The PDK used here is ASAP7 with modified .lib files: the timing, capacitance and power values were changed, while the .lef, .gds and wire RC files are unchanged. All results below are for the modified .lib, and differ from what the original PDK gives.

File: src/rtl/kypd_scanner_if.sv
// ---------------------------------------------------------------------------
// kypd_scanner_if
// Bundles the keypad matrix lines and the decoded-key outputs of the scanner.
//
// Signals:
//   Row       [3:0]  keypad rows, active-low, pulled up externally (async)
//   Col       [3:0]  keypad column drive, exactly one bit low
//   key_code  [3:0]  hex code of the most recently accepted key
//   key_valid        one-cycle pulse when a new key is accepted
//   key_down         high while an accepted key is held
//
// Modports:
//   master  - the scanner: reads Row, drives everything else
//   slave   - the keypad / consumer side: drives Row, reads everything else
// ---------------------------------------------------------------------------
interface kypd_scanner_if;
  logic [3:0] Row;
  logic [3:0] Col;
  logic [3:0] key_code;
  logic       key_valid;
  logic       key_down;

  modport master (
    input  Row,
    output Col,
    output key_code,
    output key_valid,
    output key_down
  );

  modport slave (
    output Row,
    input  Col,
    input  key_code,
    input  key_valid,
    input  key_down
  );
endinterface

File: src/rtl/kypd_scanner.sv
// ---------------------------------------------------------------------------
// kypd_scanner
// Scans a 4x4 matrix keypad one column at a time, debounces whole-scan
// results, and reports accepted keys as a hex code with a one-cycle pulse.
//
// Parameters:
//   SCAN_DIV        clk cycles each column is driven (>= 4)
//   DEBOUNCE_SCANS  identical consecutive full scans needed to accept (1..15)
//
// Ports:
//   clk    input   system clock, rising edge
//   rst_n  input   synchronous active-low reset
//   kp     master  keypad interface (Row in; Col, key_code, key_valid,
//                  key_down out)
// ---------------------------------------------------------------------------
module kypd_scanner #(
  parameter int SCAN_DIV       = 100000,
  parameter int DEBOUNCE_SCANS = 4
) (
  input  logic            clk,
  input  logic            rst_n,
  kypd_scanner_if.master  kp
);

  localparam int              DW         = $clog2(SCAN_DIV);
  localparam logic [DW-1:0]   DWELL_LAST = DW'(SCAN_DIV - 1);
  localparam logic [DW-1:0]   DWELL_ONE  = DW'(1);
  localparam logic [3:0]      DEB_MAX    = 4'(DEBOUNCE_SCANS);

  typedef enum logic {
    IDLE,
    PRESSED
  } state_t;

  // Fixed keypad legend indexed by (column, row).
  function automatic logic [3:0] keyMap(input logic [1:0] col, input logic [1:0] row);
    logic [3:0] code;
    code = 4'h0;
    case ({col, row})
      4'b00_00: code = 4'h1;
      4'b00_01: code = 4'h4;
      4'b00_10: code = 4'h7;
      4'b00_11: code = 4'h0;
      4'b01_00: code = 4'h2;
      4'b01_01: code = 4'h5;
      4'b01_10: code = 4'h8;
      4'b01_11: code = 4'hF;
      4'b10_00: code = 4'h3;
      4'b10_01: code = 4'h6;
      4'b10_10: code = 4'h9;
      4'b10_11: code = 4'hE;
      4'b11_00: code = 4'hA;
      4'b11_01: code = 4'hB;
      4'b11_10: code = 4'hC;
      4'b11_11: code = 4'hD;
      default:  code = 4'h0;
    endcase
    return code;
  endfunction

  logic [3:0]    rowMeta_q, rowSync_q;
  logic [DW-1:0] dwellCnt_q, dwellCnt_d;
  logic [1:0]    colIdx_q, colIdx_d;
  logic          scanHit_q, scanHit_d;
  logic [3:0]    scanCode_q, scanCode_d;
  logic          evalPend_q, evalPend_d;
  logic          prevHit_q, prevHit_d;
  logic [3:0]    prevCode_q, prevCode_d;
  logic [3:0]    stableCnt_q, stableCnt_d;
  logic [3:0]    keyCode_q, keyCode_d;
  logic          keyValid_q, keyValid_d;
  state_t        state_q, state_d;

  logic          lastDwell;
  logic [3:0]    rowHit;
  logic          anyRow;
  logic [1:0]    lowRow;
  logic          settled;
  logic          loadKey;
  logic [3:0]    colDrive;

  // Row inputs are asynchronous to clk; idle (pulled-up) value is all ones.
  always_ff @(posedge clk) begin
    if (!rst_n) begin
      rowMeta_q <= 4'b1111;
      rowSync_q <= 4'b1111;
    end else begin
      rowMeta_q <= kp.Row;
      rowSync_q <= rowMeta_q;
    end
  end

  // Column dwell timing and per-column sampling into the running scan result.
  // The code is forced to zero on a miss so that two empty scans compare equal.
  always_comb begin
    lastDwell  = (dwellCnt_q == DWELL_LAST);
    rowHit     = ~rowSync_q;
    anyRow     = |rowHit;

    lowRow = 2'd0;
    if (rowHit[0])      lowRow = 2'd0;
    else if (rowHit[1]) lowRow = 2'd1;
    else if (rowHit[2]) lowRow = 2'd2;
    else if (rowHit[3]) lowRow = 2'd3;

    dwellCnt_d = dwellCnt_q + DWELL_ONE;
    colIdx_d   = colIdx_q;
    scanHit_d  = scanHit_q;
    scanCode_d = scanCode_q;
    evalPend_d = 1'b0;

    if (lastDwell) begin
      dwellCnt_d = '0;
      colIdx_d   = colIdx_q + 2'd1;
      evalPend_d = (colIdx_q == 2'd3);
      if (colIdx_q == 2'd0) begin
        scanHit_d  = anyRow;
        scanCode_d = anyRow ? keyMap(colIdx_q, lowRow) : 4'h0;
      end else if (!scanHit_q && anyRow) begin
        scanHit_d  = 1'b1;
        scanCode_d = keyMap(colIdx_q, lowRow);
      end
    end
  end

  // Debounce on whole-scan results, one evaluation per scan.
  always_comb begin
    stableCnt_d = stableCnt_q;
    prevHit_d   = prevHit_q;
    prevCode_d  = prevCode_q;
    if (evalPend_q) begin
      prevHit_d  = scanHit_q;
      prevCode_d = scanCode_q;
      if ({scanHit_q, scanCode_q} != {prevHit_q, prevCode_q}) begin
        stableCnt_d = 4'd1;
      end else if (stableCnt_q < DEB_MAX) begin
        stableCnt_d = stableCnt_q + 4'd1;
      end
    end
    settled = evalPend_q && (stableCnt_d == DEB_MAX);
  end

  always_ff @(posedge clk) begin
    if (!rst_n) begin
      dwellCnt_q  <= '0;
      colIdx_q    <= 2'd0;
      scanHit_q   <= 1'b0;
      scanCode_q  <= 4'h0;
      evalPend_q  <= 1'b0;
      prevHit_q   <= 1'b0;
      prevCode_q  <= 4'h0;
      stableCnt_q <= 4'd0;
      keyCode_q   <= 4'h0;
      keyValid_q  <= 1'b0;
    end else begin
      dwellCnt_q  <= dwellCnt_d;
      colIdx_q    <= colIdx_d;
      scanHit_q   <= scanHit_d;
      scanCode_q  <= scanCode_d;
      evalPend_q  <= evalPend_d;
      prevHit_q   <= prevHit_d;
      prevCode_q  <= prevCode_d;
      stableCnt_q <= stableCnt_d;
      keyCode_q   <= keyCode_d;
      keyValid_q  <= keyValid_d;
    end
  end

  always_ff @(posedge clk) begin
    if (!rst_n) begin
      state_q <= IDLE;
    end else begin
      state_q <= state_d;
    end
  end

  // A settled hit with a new code (from IDLE, or a different key while
  // PRESSED) loads the code and pulses key_valid; a settled miss releases.
  always_comb begin
    state_d = state_q;
    loadKey = 1'b0;
    case (state_q)
      IDLE: begin
        if (settled && scanHit_q) begin
          state_d = PRESSED;
          loadKey = 1'b1;
        end
      end
      PRESSED: begin
        if (settled && !scanHit_q) begin
          state_d = IDLE;
        end else if (settled && (scanCode_q != keyCode_q)) begin
          loadKey = 1'b1;
        end
      end
      default: state_d = IDLE;
    endcase
    keyValid_d = loadKey;
    keyCode_d  = loadKey ? scanCode_q : keyCode_q;
  end

  always_comb begin
    colDrive           = 4'b1111;
    colDrive[colIdx_q] = 1'b0;
  end

  assign kp.Col       = colDrive;
  assign kp.key_code  = keyCode_q;
  assign kp.key_valid = keyValid_q;
  assign kp.key_down  = (state_q == PRESSED);

endmodule

File: src/flat_wrapper.sv
// flat-port wrapper written by rule: the top's interface ports become plain ports
module kypd_scanner_flat 
#(
  parameter int SCAN_DIV       = 100000,
  parameter int DEBOUNCE_SCANS = 4
)
  (clk, rst_n, kp_Row, kp_Col, kp_key_code, kp_key_valid, kp_key_down);
  kypd_scanner_if kp_i ();
  input  logic clk;
  input  logic rst_n;
  input wire logic [$bits(kp_i.Row)-1:0] kp_Row;
  output wire logic [$bits(kp_i.Col)-1:0] kp_Col;
  output wire logic [$bits(kp_i.key_code)-1:0] kp_key_code;
  output wire logic [$bits(kp_i.key_valid)-1:0] kp_key_valid;
  output wire logic [$bits(kp_i.key_down)-1:0] kp_key_down;
  assign kp_i.Row = kp_Row;
  assign kp_Col = kp_i.Col;
  assign kp_key_code = kp_i.key_code;
  assign kp_key_valid = kp_i.key_valid;
  assign kp_key_down = kp_i.key_down;
  kypd_scanner #(.SCAN_DIV(SCAN_DIV), .DEBOUNCE_SCANS(DEBOUNCE_SCANS)) u_core (.clk(clk), .rst_n(rst_n), .kp(kp_i));
endmodule
File: config.mk
export PLATFORM = asap7
export DESIGN_NAME = kypd_scanner_flat
export DESIGN_NICKNAME = d
export VERILOG_FILES = /design/src/rtl/kypd_scanner_if.sv /design/src/rtl/kypd_scanner.sv /design/src/flat_wrapper.sv
export SDC_FILE = /design/constraint.sdc
export NUM_CORES = 1
export LEC_CHECK = 0
export BUFFER_PORTS_ARGS = -buffer_cell BUFx2_ASAP7_75t_R
export CAP_MARGIN = 20
export CORE_MARGIN = 2
export CORE_UTILIZATION = 60
export CORNER = TC
export CTS_CLUSTER_DIAMETER = 25
export DETAILED_ROUTE_END_ITERATION = 16
export GPL_TIMING_DRIVEN = 1
export PLACE_DENSITY_LB_ADDON = 0.08
export SKIP_CTS_REPAIR_TIMING = 1
export SLEW_MARGIN = 20
export SYNTH_ARGS = -nofsm -noshare
export SYNTH_HDL_FRONTEND = slang
export SYNTH_SLANG_ARGS = --single-unit
export TC_NLDM_LIB_FILES = /design/modified/asap7sc7p5t_AO_RVT_TT_nldm_211120.lib /design/modified/asap7sc7p5t_INVBUF_RVT_TT_nldm_220122.lib /design/modified/asap7sc7p5t_OA_RVT_TT_nldm_211120.lib /design/modified/asap7sc7p5t_SIMPLE_RVT_TT_nldm_211120.lib /design/modified/asap7sc7p5t_SEQ_RVT_TT_nldm_220123.lib
export TNS_END_PERCENT = 20
File: constraint.sdc
# times in ps, capacitances in fF
create_clock -name clk -period 560 [get_ports clk]
set_input_delay 28 -clock clk [delete_from_list [all_inputs] [get_ports clk]]
set_output_delay 28 -clock clk [all_outputs]
set_load 2 [all_outputs]
File: asap7_excerpts/config.mk
# Some lines of asap7/config.mk
# The design's config.mk overrides what is set with ?=.
export DONT_USE_CELLS          = *x1p*_ASAP7* *xp*_ASAP7*
export DONT_USE_CELLS          += SDF* ICG*
export IO_PLACER_H             ?= M4
export IO_PLACER_V             ?= M5
export MIN_ROUTING_LAYER       ?= M2
export MIN_CLK_ROUTING_LAYER   ?= M4
export MAX_ROUTING_LAYER       ?= M7
File: asap7_excerpts/tech.lef
# Some lines of asap7/lef/asap7_tech_1x_201209.lef
LAYER M1
  TYPE ROUTING ;
  DIRECTION VERTICAL ;
  PITCH 0.036 ;
  WIDTH 0.018 ;
END M1
LAYER M2
  TYPE ROUTING ;
  DIRECTION HORIZONTAL ;
  WIDTH 0.018 ;
  PITCH 0.045 0.036 ;
END M2
LAYER M3
  TYPE ROUTING ;
  DIRECTION VERTICAL ;
  PITCH 0.036 ;
  WIDTH 0.018 ;
END M3
LAYER M4
  TYPE ROUTING ;
  DIRECTION HORIZONTAL ;
  PITCH 0.048 ;
  WIDTH 0.024 ;
END M4
LAYER M5
  TYPE ROUTING ;
  DIRECTION VERTICAL ;
  PITCH 0.048 ;
  WIDTH 0.024 ;
END M5
LAYER M6
  TYPE ROUTING ;
  DIRECTION HORIZONTAL ;
  PITCH 0.064 ;
  WIDTH 0.032 ;
END M6
LAYER M7
  TYPE ROUTING ;
  DIRECTION VERTICAL ;
  PITCH 0.064 ;
  WIDTH 0.032 ;
  TYPE ROUTING ;
  DIRECTION VERTICAL ;
END M7
# Some lines of asap7/lef/asap7sc7p5t_28_R_1x_220121a.lef
SITE asap7sc7p5t
  CLASS CORE ;
  SIZE 0.054 BY 0.270 ;
END asap7sc7p5t
File: asap7_excerpts/setRC.tcl
# Some lines of asap7/setRC.tcl
# Resistance in kohm and capacitance in fF, per um of wire. Final timing uses extracted values instead.
set_layer_rc -layer M2 -resistance 4.62311E-02 -capacitance 1.84542E-01
set_layer_rc -layer M3 -resistance 3.63251E-02 -capacitance 1.53955E-01
set_layer_rc -layer M4 -resistance 2.03083E-02 -capacitance 1.89434E-01
set_layer_rc -layer M5 -resistance 1.93005E-02 -capacitance 1.71593E-01
set_layer_rc -layer M6 -resistance 1.18619E-02 -capacitance 1.76146E-01
set_layer_rc -layer M7 -resistance 1.25311E-02 -capacitance 1.47030E-01
set_wire_rc -signal -resistance 3.23151E-02 -capacitance 1.73323E-01
set_wire_rc -clock -resistance 5.13971E-02 -capacitance 1.44549E-01
File: asap7_excerpts/modified/cells.lib
/* Modified .lib (not the original ASAP7 values) */
/* An excerpt, not the whole library; the values are the modified ones that the flow read. Cells:
   for some kinds of gate, the type with the most total area after synthesis. Some cells of the
   worst setup path after synthesis are included. Some of that path's arcs have their delay table,
   with only the index points near the path's slews and loads. The other tables are samples, cut to
   their first index points. Units and nominal conditions, the same in each file, are given once.
   Everything else is left out. */
/* /design/modified/asap7sc7p5t_AO_RVT_TT_nldm_211120.lib (modified) */
library (asap7sc7p5t_AO_RVT_TT_nldm_211120) {
  delay_model : table_lookup;
  capacitive_load_unit (1,ff);
  leakage_power_unit : "1pW";
  time_unit : "1ps";
  voltage_unit : "1V";
  nom_voltage : 0.7;
  lu_table_template (delay_template_7x7_x1) {
    variable_1 : input_net_transition;
    variable_2 : total_output_net_capacitance;
  }
  cell (AO21x1_ASAP7_75t_R) {
    area : 0.08748;
    leakage_power () {
      value : 115.266;
    }
    pin (Y) {
      direction : output;
      function : "(A1 * A2) + (B)";
      timing () {
        related_pin : "A1";
        timing_sense : positive_unate;
        timing_type : combinational;
        cell_rise (delay_template_7x7_x1) {
          index_1 ("5, 10");
          index_2 ("0.72, 1.44, 2.88");
          values ( \
            "15.8188, 18.9236, 24.5654", \
            "16.8699, 19.9732, 25.6098" \
          );
        }
      }
    }
    pin (A1) {
      direction : input;
      capacitance : 0.539344;
      rise_capacitance : 0.539344;
      fall_capacitance : 0.531055;
    }
    pin (A2) {
      direction : input;
      capacitance : 0.552919;
      rise_capacitance : 0.552919;
      fall_capacitance : 0.552522;
    }
    pin (B) {
      direction : input;
      capacitance : 0.553615;
      rise_capacitance : 0.547575;
      fall_capacitance : 0.553615;
    }
  }
}
/* /design/modified/asap7sc7p5t_INVBUF_RVT_TT_nldm_220122.lib (modified) */
library (asap7sc7p5t_INVBUF_RVT_TT_nldm_211120) {
  lu_table_template (delay_template_7x7_x1) {
    variable_1 : input_net_transition;
    variable_2 : total_output_net_capacitance;
  }
  cell (BUFx2_ASAP7_75t_R) {
    area : 0.0729;
    leakage_power () {
      value : 133.697;
    }
    pin (Y) {
      direction : output;
      function : "A";
    }
    pin (A) {
      direction : input;
      capacitance : 0.625106;
      rise_capacitance : 0.625106;
      fall_capacitance : 0.625049;
    }
  }
  cell (BUFx6f_ASAP7_75t_R) {
    area : 0.1458;
    pin (Y) {
      direction : output;
      function : "A";
      timing () {
        related_pin : "A";
        timing_sense : positive_unate;
        timing_type : combinational;
        cell_fall (delay_template_7x7_x1) {
          index_1 ("10, 20, 40");
          index_2 ("2.88, 5.76, 11.52");
          values ( \
            "19.6312, 22.1292, 26.311", \
            "23.599, 26.0616, 30.2438", \
            "30.2738, 32.8586, 37.1861" \
          );
        }
      }
    }
    pin (A) {
      direction : input;
      capacitance : 1.40736;
      rise_capacitance : 1.40598;
      fall_capacitance : 1.40736;
    }
  }
  cell (INVx1_ASAP7_75t_R) {
    area : 0.04374;
    leakage_power () {
      value : 41.9502;
    }
    pin (Y) {
      direction : output;
      function : "!A";
      timing () {
        related_pin : "A";
        timing_sense : negative_unate;
        timing_type : combinational;
        cell_rise (delay_template_7x7_x1) {
          index_1 ("5, 10, 20");
          index_2 ("0.72, 1.44, 2.88");
          values ( \
            "6.83808, 9.74284, 15.4197", \
            "8.61237, 11.4997, 17.1398", \
            "11.4773, 15.1159, 20.953" \
          );
        }
      }
    }
    pin (A) {
      direction : input;
      capacitance : 0.626127;
      rise_capacitance : 0.626127;
      fall_capacitance : 0.625843;
    }
  }
}
/* /design/modified/asap7sc7p5t_OA_RVT_TT_nldm_211120.lib (modified) */
library (asap7sc7p5t_OA_RVT_TT_nldm_211120) {
  lu_table_template (delay_template_7x7_x1) {
    variable_1 : input_net_transition;
    variable_2 : total_output_net_capacitance;
  }
  power_lut_template (power_template_7x7_x1) {
    variable_1 : input_transition_time;
    variable_2 : total_output_net_capacitance;
  }
  cell (OA211x2_ASAP7_75t_R) {
    area : 0.11664;
    leakage_power () {
      value : 142.601;
    }
    pin (Y) {
      direction : output;
      function : "(A1 * B * C) + (A2 * B * C)";
      internal_power () {
        related_pin : "C";
        when : "(!A1 * A2 * B)";
        rise_power (power_template_7x7_x1) {
          index_1 ("5, 10");
          index_2 ("1.44, 2.88, 5.76");
          values ( \
            "0.162381, 0.167715, 0.17453", \
            "0.160681, 0.166135, 0.173417" \
          );
        }
      }
    }
    pin (A1) {
      direction : input;
      capacitance : 0.483211;
      rise_capacitance : 0.478292;
      fall_capacitance : 0.483211;
    }
    pin (A2) {
      direction : input;
      capacitance : 0.511739;
      rise_capacitance : 0.511484;
      fall_capacitance : 0.511739;
    }
    pin (B) {
      direction : input;
      capacitance : 0.389874;
      rise_capacitance : 0.389874;
      fall_capacitance : 0.383674;
    }
    pin (C) {
      direction : input;
      capacitance : 0.400409;
      rise_capacitance : 0.400409;
      fall_capacitance : 0.391897;
    }
  }
  cell (OAI21x1_ASAP7_75t_R) {
    area : 0.11664;
    pin (Y) {
      direction : output;
      function : "(!A1 * !A2) + (!B)";
      timing () {
        related_pin : "A2";
        timing_sense : negative_unate;
        timing_type : combinational;
        cell_rise (delay_template_7x7_x1) {
          index_1 ("20, 40");
          index_2 ("0.72, 1.44");
          values ( \
            "15.7157, 19.1017", \
            "19.7257, 23.7672" \
          );
        }
      }
    }
    pin (A1) {
      direction : input;
      capacitance : 1.10128;
      rise_capacitance : 1.10128;
      fall_capacitance : 1.08608;
    }
    pin (A2) {
      direction : input;
      capacitance : 0.942972;
      rise_capacitance : 0.942972;
      fall_capacitance : 0.942898;
    }
    pin (B) {
      direction : input;
      capacitance : 1.23818;
      rise_capacitance : 1.23606;
      fall_capacitance : 1.23818;
    }
  }
}
/* /design/modified/asap7sc7p5t_SIMPLE_RVT_TT_nldm_211120.lib (modified) */
library (asap7sc7p5t_SIMPLE_RVT_TT_nldm_211120) {
  lu_table_template (delay_template_7x7_x1) {
    variable_1 : input_net_transition;
    variable_2 : total_output_net_capacitance;
  }
  power_lut_template (power_template_7x7_x1) {
    variable_1 : input_transition_time;
    variable_2 : total_output_net_capacitance;
  }
  cell (AND3x1_ASAP7_75t_R) {
    area : 0.08748;
    leakage_power () {
      value : 53.4028;
    }
    pin (Y) {
      direction : output;
      function : "(A * B * C)";
    }
    pin (A) {
      direction : input;
      capacitance : 0.690013;
      rise_capacitance : 0.689249;
      fall_capacitance : 0.690013;
    }
    pin (B) {
      direction : input;
      capacitance : 0.647028;
      rise_capacitance : 0.647028;
      fall_capacitance : 0.633088;
    }
    pin (C) {
      direction : input;
      capacitance : 0.646179;
      rise_capacitance : 0.646179;
      fall_capacitance : 0.630954;
    }
  }
  cell (AND3x2_ASAP7_75t_R) {
    area : 0.10206;
    pin (Y) {
      direction : output;
      function : "(A * B * C)";
      timing () {
        related_pin : "C";
        timing_sense : positive_unate;
        timing_type : combinational;
        cell_rise (delay_template_7x7_x1) {
          index_1 ("20, 40, 80");
          index_2 ("1.44, 2.88");
          values ( \
            "22.172, 25.1697", \
            "24.4298, 27.4616", \
            "27.9969, 31.1011" \
          );
        }
      }
    }
    pin (A) {
      direction : input;
      capacitance : 0.690836;
      rise_capacitance : 0.689324;
      fall_capacitance : 0.690836;
    }
    pin (B) {
      direction : input;
      capacitance : 0.644442;
      rise_capacitance : 0.644442;
      fall_capacitance : 0.631062;
    }
    pin (C) {
      direction : input;
      capacitance : 0.683413;
      rise_capacitance : 0.683413;
      fall_capacitance : 0.669083;
    }
  }
  cell (NAND2x1_ASAP7_75t_R) {
    area : 0.08748;
    leakage_power () {
      value : 45.6178;
    }
    pin (Y) {
      direction : output;
      function : "(!A) + (!B)";
      timing () {
        related_pin : "A";
        timing_sense : negative_unate;
        timing_type : combinational;
        cell_rise (delay_template_7x7_x1) {
          index_1 ("5, 10");
          index_2 ("0.72, 1.44");
          values ( \
            "12.1412, 15.6093", \
            "14.1482, 17.7302" \
          );
        }
      }
      internal_power () {
        related_pin : "B";
        rise_power (power_template_7x7_x1) {
          index_1 ("5, 10, 20");
          index_2 ("0.72, 1.44");
          values ( \
            "0.186139, 0.193544", \
            "0.178816, 0.184618", \
            "0.171572, 0.175986" \
          );
        }
      }
    }
    pin (A) {
      direction : input;
      capacitance : 1.19812;
      rise_capacitance : 1.19812;
      fall_capacitance : 1.1543;
    }
    pin (B) {
      direction : input;
      capacitance : 1.1983;
      rise_capacitance : 1.1965;
      fall_capacitance : 1.1983;
    }
  }
  cell (NOR2x1_ASAP7_75t_R) {
    area : 0.08748;
    leakage_power () {
      value : 82.0628;
    }
    pin (Y) {
      direction : output;
      function : "(!A * !B)";
      timing () {
        related_pin : "A";
        timing_sense : negative_unate;
        timing_type : combinational;
        cell_rise (delay_template_7x7_x1) {
          index_1 ("5, 10");
          index_2 ("0.72, 1.44");
          values ( \
            "12.2499, 15.953", \
            "14.2345, 17.9669" \
          );
        }
      }
    }
    pin (A) {
      direction : input;
      capacitance : 1.1816;
      rise_capacitance : 1.13722;
      fall_capacitance : 1.1816;
    }
    pin (B) {
      direction : input;
      capacitance : 1.20027;
      rise_capacitance : 1.20027;
      fall_capacitance : 1.19736;
    }
  }
  cell (OR2x2_ASAP7_75t_R) {
    area : 0.08748;
    leakage_power () {
      value : 133.666;
    }
    pin (Y) {
      direction : output;
      function : "(A) + (B)";
    }
    pin (A) {
      direction : input;
      capacitance : 0.592859;
      rise_capacitance : 0.579686;
      fall_capacitance : 0.592859;
    }
    pin (B) {
      direction : input;
      capacitance : 0.609294;
      rise_capacitance : 0.609294;
      fall_capacitance : 0.607884;
    }
  }
  cell (OR5x1_ASAP7_75t_R) {
    area : 0.11664;
    pin (Y) {
      direction : output;
      function : "(A) + (B) + (C) + (D) + (E)";
      timing () {
        related_pin : "E";
        timing_sense : positive_unate;
        timing_type : combinational;
        cell_fall (delay_template_7x7_x1) {
          index_1 ("10, 20, 40");
          index_2 ("0.72, 1.44, 2.88, 5.76");
          values ( \
            "39.5506, 43.3933, 49.5864, 59.6684", \
            "41.1526, 44.9998, 51.1877, 61.2681", \
            "43.8986, 47.7574, 53.9366, 64.0157" \
          );
        }
      }
    }
    pin (A) {
      direction : input;
      capacitance : 0.604493;
      rise_capacitance : 0.604493;
      fall_capacitance : 0.602897;
    }
    pin (B) {
      direction : input;
      capacitance : 0.54951;
      rise_capacitance : 0.536043;
      fall_capacitance : 0.54951;
    }
    pin (C) {
      direction : input;
      capacitance : 0.547567;
      rise_capacitance : 0.533713;
      fall_capacitance : 0.547567;
    }
    pin (D) {
      direction : input;
      capacitance : 0.548304;
      rise_capacitance : 0.534738;
      fall_capacitance : 0.548304;
    }
    pin (E) {
      direction : input;
      capacitance : 0.591954;
      rise_capacitance : 0.577406;
      fall_capacitance : 0.591954;
    }
  }
  cell (XNOR2x2_ASAP7_75t_R) {
    area : 0.16038;
    leakage_power () {
      value : 146.653;
    }
    pin (Y) {
      direction : output;
      function : "(A * B) + (!A * !B)";
      timing () {
        related_pin : "A";
        timing_sense : positive_unate;
        timing_type : combinational;
        when : "B";
        cell_rise (delay_template_7x7_x1) {
          index_1 ("5, 10");
          index_2 ("1.44, 2.88, 5.76");
          values ( \
            "21.2269, 24.8092, 30.9613", \
            "22.3461, 25.928, 32.0812" \
          );
        }
      }
    }
    pin (A) {
      direction : input;
      capacitance : 1.22555;
      rise_capacitance : 1.22018;
      fall_capacitance : 1.22555;
    }
    pin (B) {
      direction : input;
      capacitance : 1.18484;
      rise_capacitance : 1.18484;
      fall_capacitance : 1.05307;
    }
  }
}
/* /design/modified/asap7sc7p5t_SEQ_RVT_TT_nldm_220123.lib (modified) */
library (asap7sc7p5t_SEQ_RVT_TT_nldm_220123) {
  lu_table_template (delay_template_7x7) {
    variable_1 : input_net_transition;
    variable_2 : total_output_net_capacitance;
  }
  power_lut_template (passive_power_template_7x1) {
    variable_1 : input_transition_time;
  }
  cell (DFFHQNx1_ASAP7_75t_R) {
    area : 0.2916;
    leakage_power () {
      value : 179.195;
    }
    pin (QN) {
      direction : output;
      function : "IQN";
      timing () {
        related_pin : "CLK";
        timing_sense : non_unate;
        timing_type : rising_edge;
        cell_fall (delay_template_7x7) {
          index_1 ("5, 10, 20");
          index_2 ("2.88, 5.76");
          values ( \
            "72.5022, 87.7866", \
            "74.6402, 89.9251", \
            "78.6638, 93.9524" \
          );
        }
      }
    }
    pin (CLK) {
      direction : input;
      capacitance : 0.507968;
      rise_capacitance : 0.50768;
      fall_capacitance : 0.507968;
      internal_power () {
        when : "(!D * !QN)";
        fall_power (passive_power_template_7x1) {
          index_1 ("5, 10, 20");
          values ( \
            "0.453331, 0.45062, 0.44596" \
          );
        }
      }
    }
    pin (D) {
      direction : input;
      capacitance : 0.59794;
      rise_capacitance : 0.59794;
      fall_capacitance : 0.594605;
    }
    ff (IQN,IQNN) {
      clocked_on : "CLK";
      next_state : "!D";
    }
  }
}
The following results are with the modified .lib, not the original.
# The excerpt's cells in the synthesized netlist
[synth_cell_usage]
columns = ["cell", "count", "total_area_um2"]
rows = [
  ["DFFHQNx1", 48, 13.997],
  ["NAND2x1", 31, 2.712],
  ["OA211x2", 17, 1.983],
  ["AND3x1", 21, 1.837],
  ["INVx1", 33, 1.443],
  ["XNOR2x2", 9, 1.443],
  ["AO21x1", 9, 0.787],
  ["OR2x2", 9, 0.787],
  ["BUFx2", 9, 0.656],
  ["OR5x1", 5, 0.583],
  ["NOR2x1", 5, 0.437],
  ["OAI21x1", 3, 0.350],
  ["BUFx6f", 1, 0.146],
  ["AND3x2", 1, 0.102],
  ["other types (11)", 46, 5.118],
  ["total", 247, 32.382],
]

# Slew, load and delay along the worst setup path after synthesis
# No wires, ideal clock.
[synth_path_start]
path_kind = "reg2reg"
launch_clock_arrival_ps = 0.0
[synth_path_arcs]
columns = ["cell", "pins", "edge_in_out", "input_slew_ps", "output_load_fF", "cell_delay_ps", "out_arrival_ps"]
rows = [
  ["DFFHQNx1", "CLK -> QN", "rise -> fall", 0.0, 4.78, 80.5, 80.5],
  ["OR5x1", "A -> Y", "fall -> fall", 57.8, 3.47, 53.8, 134.3],
  ["OR5x1", "E -> Y", "fall -> fall", 30.5, 1.41, 46.3, 180.6],
  ["BUFx6f", "A -> Y", "fall -> fall", 18.4, 5.95, 25.6, 206.1],
  ["OR5x1", "E -> Y", "fall -> fall", 12.8, 4.13, 54.4, 260.6],
  ["OAI21x1", "A2 -> Y", "fall -> rise", 34.0, 0.68, 18.3, 278.9],
  ["AND3x2", "C -> Y", "rise -> rise", 25.0, 0.60, 21.0, 299.9],
]
[synth_path_end]
t_arrival_ps = 299.9
required_time_ps = 538.8
setup_slack_ps = 239.0

The following results are with the modified .lib, not the original.
==> key figures <==
Layout
  – Share of cells above drive strength 1: 32.1%
  – Commonest non-fill, non-tap cell in the layout: DFFHQNx1
  – P&R area growth vs syn: 9.82%
  – Layout fillers: 297
  – Design area: 35.6 sq um
  – Antenna diodes: 0
  – Nets: 274
  – Final core utilization: 69.5%
  – Most frequent cells in the layout: DFFHQNx1, INVx1, NAND2x1, BUFx2, AND3x1

Power
  – Pwr Density: 4130 nW/um^2
  – P_sw: 37.6 uW
  – Pleak: 25.5 nW
  – Pint: 109 uW
  – Switching Share: 25.6%
  – Logic pwr share: 5.4%
  – Maximum vdd ir drop: 1.34 mV
  – Total power after layout: 147 uW
  – Sequential Power Share: 55.8%
  – Clock share of power: 38.8%

Synth
  – Yosys cell types: 25
  – Seq cells post-synth: 48
  – Mapped Area: 32.4 sq um
  – Synthesized area per cell: 0.131 sq um
  – Register area share after synthesis: 43.2%
  – YS warnings: 1
  – Syn_nets: 253
  – Syn Inst Count: 247

STA
  – Minimum clock period: 341 ps
  – Max Fclk: 2930 MHz
  – Final Hold Violating Endpoints: 0
  – Slew Limit Headroom: 52.7%
  – Fin. max-slew vios: 0
  – RSZ-0062 raised after global routing: no
  – Slew @ Worst Pin: 151 ps
  – Hold Slack: 9.03 ps
  – Tcrit/Tclk final: 61.0%
  – Endpoints failing setup: 0
  – Setup TNS: 0 ps
  – Layout Skew: 5.88 ps

Routing
  – TritonRoute pass-1 iters: 2
  – Total wire length: 476 microns
  – Number of remaining DRC errors: 0
  – Vias per inst: 6.50
  – Via Count: 2081
  – DR WL/cell: 1.49 microns
  – DRT iter0 DRCs: 59
  – Remaining antenna violation count: 0

Clock tree
  – Worst-skew pair later-pin latency: 65 ps
  – CTS tree: built
  – Max Buffers Root-to-Sink: 2
  – Reg clk slew, reported paths: 47 ps
  – CTS Sinks: 48
  – CTS Root Cell: BUFx2
  – H-tree Lvls: 2
  – Num CTS Buffers: 5

Global routing
  – Largest net degree at the start of global routing: 28
  – Total GRT Usage: 4.64%
  – Number of global-route vias before repair: 1844
  – First-pass GRT wire length: 788 microns
  – Total gr overflow: 0

Hold path
  – Worst hold path type: input pin to register
  – Hold path startpoint: kp_Row[3]

Placement
  – PortBufs: 15
  – DP Wirelength: 348 microns
  – GP Congestion: 0.545
  – Placed Area: 34.2 sq um

Critical path
  – Crit end category: output port
  – Peak fanout along the critical path: 11
  – WS Path Type: register to output port
  – Worst r2r src: u_core.dwellCnt_q[0]$_SDFF_PP0_
  – Startpoint Class: register
  – CP Data Required Time: 532 ps
  – Crit path from: u_core.colIdx_q[1]$_SDFFE_PN0P_
  – CP arrival: 313 ps

Floorplan
  – Initial Util: 63.3%
  – I/O pin count: 16
  – Die W: 11.3 microns
  – Chip Height: 11.3 microns
  – Die outline area: 129 sq um
  – Core box area: 51.2 sq um
  – FP Rows: 26

Flow run
  – Max Cap Viol: 0

Status
  – Outcome: completed
==> registers in the layout, summed over array words and instances, names as in the netlist, 2 cells and up <==
signal              count
u_core.dwellCnt_q      17
u_core.prevCode_q       4
u_core.kp.key_code      4
u_core.rowSync_q        4
u_core.colIdx_q         2
u_core.stableCnt_q      4
u_core.scanCode_q       4
u_core.rowMeta_q        4
==> stage by stage <==
step / std cells / setup WS [ps]
global route: 320 / 201
CTS: 311 / 216
global placement: 304 / 229
detailed placement: 304 / 226
floorplan: 247 / 239
finish: 320 / 219
==> cells by family (layout without fill, tap and decap cells) <==
logic type	count (synthesis)	count (layout)	share of synthesized area (%)
flip-flops	48	48	43.2
XOR/XNOR	17	17	8.46
AND/OR/NAND/NOR	100	100	28.1
AO/OA/AOI/OAI	39	39	13.3
buffers and inverters	43	64	6.93
==> final cells by class <==
type	instances	area (sq um)	share of cell area, %
repair buffers	24	1.75	4.92
flip-flops and latches	48	14.0	39.4
inverters	33	1.44	4.06
clock buffers	7	0.714	2.01
well taps	52	1.52	4.26
multi-input cells	156	16.1	45.4
==> cell usage after synthesis <==
cell type	count	area, sq um
OA21x2	2	0.204
DFFHQNx1	48	14.0
AND3x1	21	1.84
AND4x1	3	0.306
AND2x2	9	0.787
XNOR2x2	9	1.44
BUFx2	9	0.656
OR3x1	8	0.700
XOR2x2	7	1.12
AO21x1	9	0.787
OA33x2	1	0.146
OA211x2	17	1.98
XNOR2x1	1	0.175
OAI21x1	3	0.350
BUFx6f	1	0.146
INVx1	33	1.44
OR5x1	5	0.583
AOI21x1	6	0.700
AOI22x1	1	0.146
OR2x2	9	0.787
AND5x1	1	0.117
OR4x1	7	0.714
NOR2x1	5	0.437
AND3x2	1	0.102
NAND2x1	31	2.71
==> metal layers <==
metal  track usage, %  vias to the layer above  wire (microns)
M7                  0                        -               0
M4               2.23                       15              32
M3               9.07                       83             229
M1                  -                      864               -
M2               10.1                     1119             201
M6                  0                        0               0
M5               1.18                        0              13
==> final timing paths <==
path                                           end  slack (ps)  cells past startpoint
hold reg to reg     u_core.rowSync_q[0]$_SDFF_PN1_          58                      1
hold / removal      u_core.rowMeta_q[3]$_SDFF_PN1_           9                      4
setup / recovery                         kp_Col[3]         219                      3
setup reg to reg  u_core.dwellCnt_q[16]$_SDFF_PP0_         221                      5
==> power by group through the flow <==
stage / Sequential [mW] / Clock, mW / Combinational (mW)
after floorplan: 0.0855 / 0 / 0.00583
after global placement: 0.0856 / 0 / 0.00658
after detailed placement: 0.0857 / 0 / 0.00661
after CTS: 0.0819 / 0.0574 / 0.00663
after global routing: 0.0821 / 0.0609 / 0.00820
final: 0.0820 / 0.0570 / 0.00787
==> worst max-delay path, cell delays in order (launching register included) <==
cell	delay, ps
DFFHQNx1	132
NOR2x1	68
INVx1	20
BUFx2	27
No activity file was read; power rests on OpenSTA's default activity.
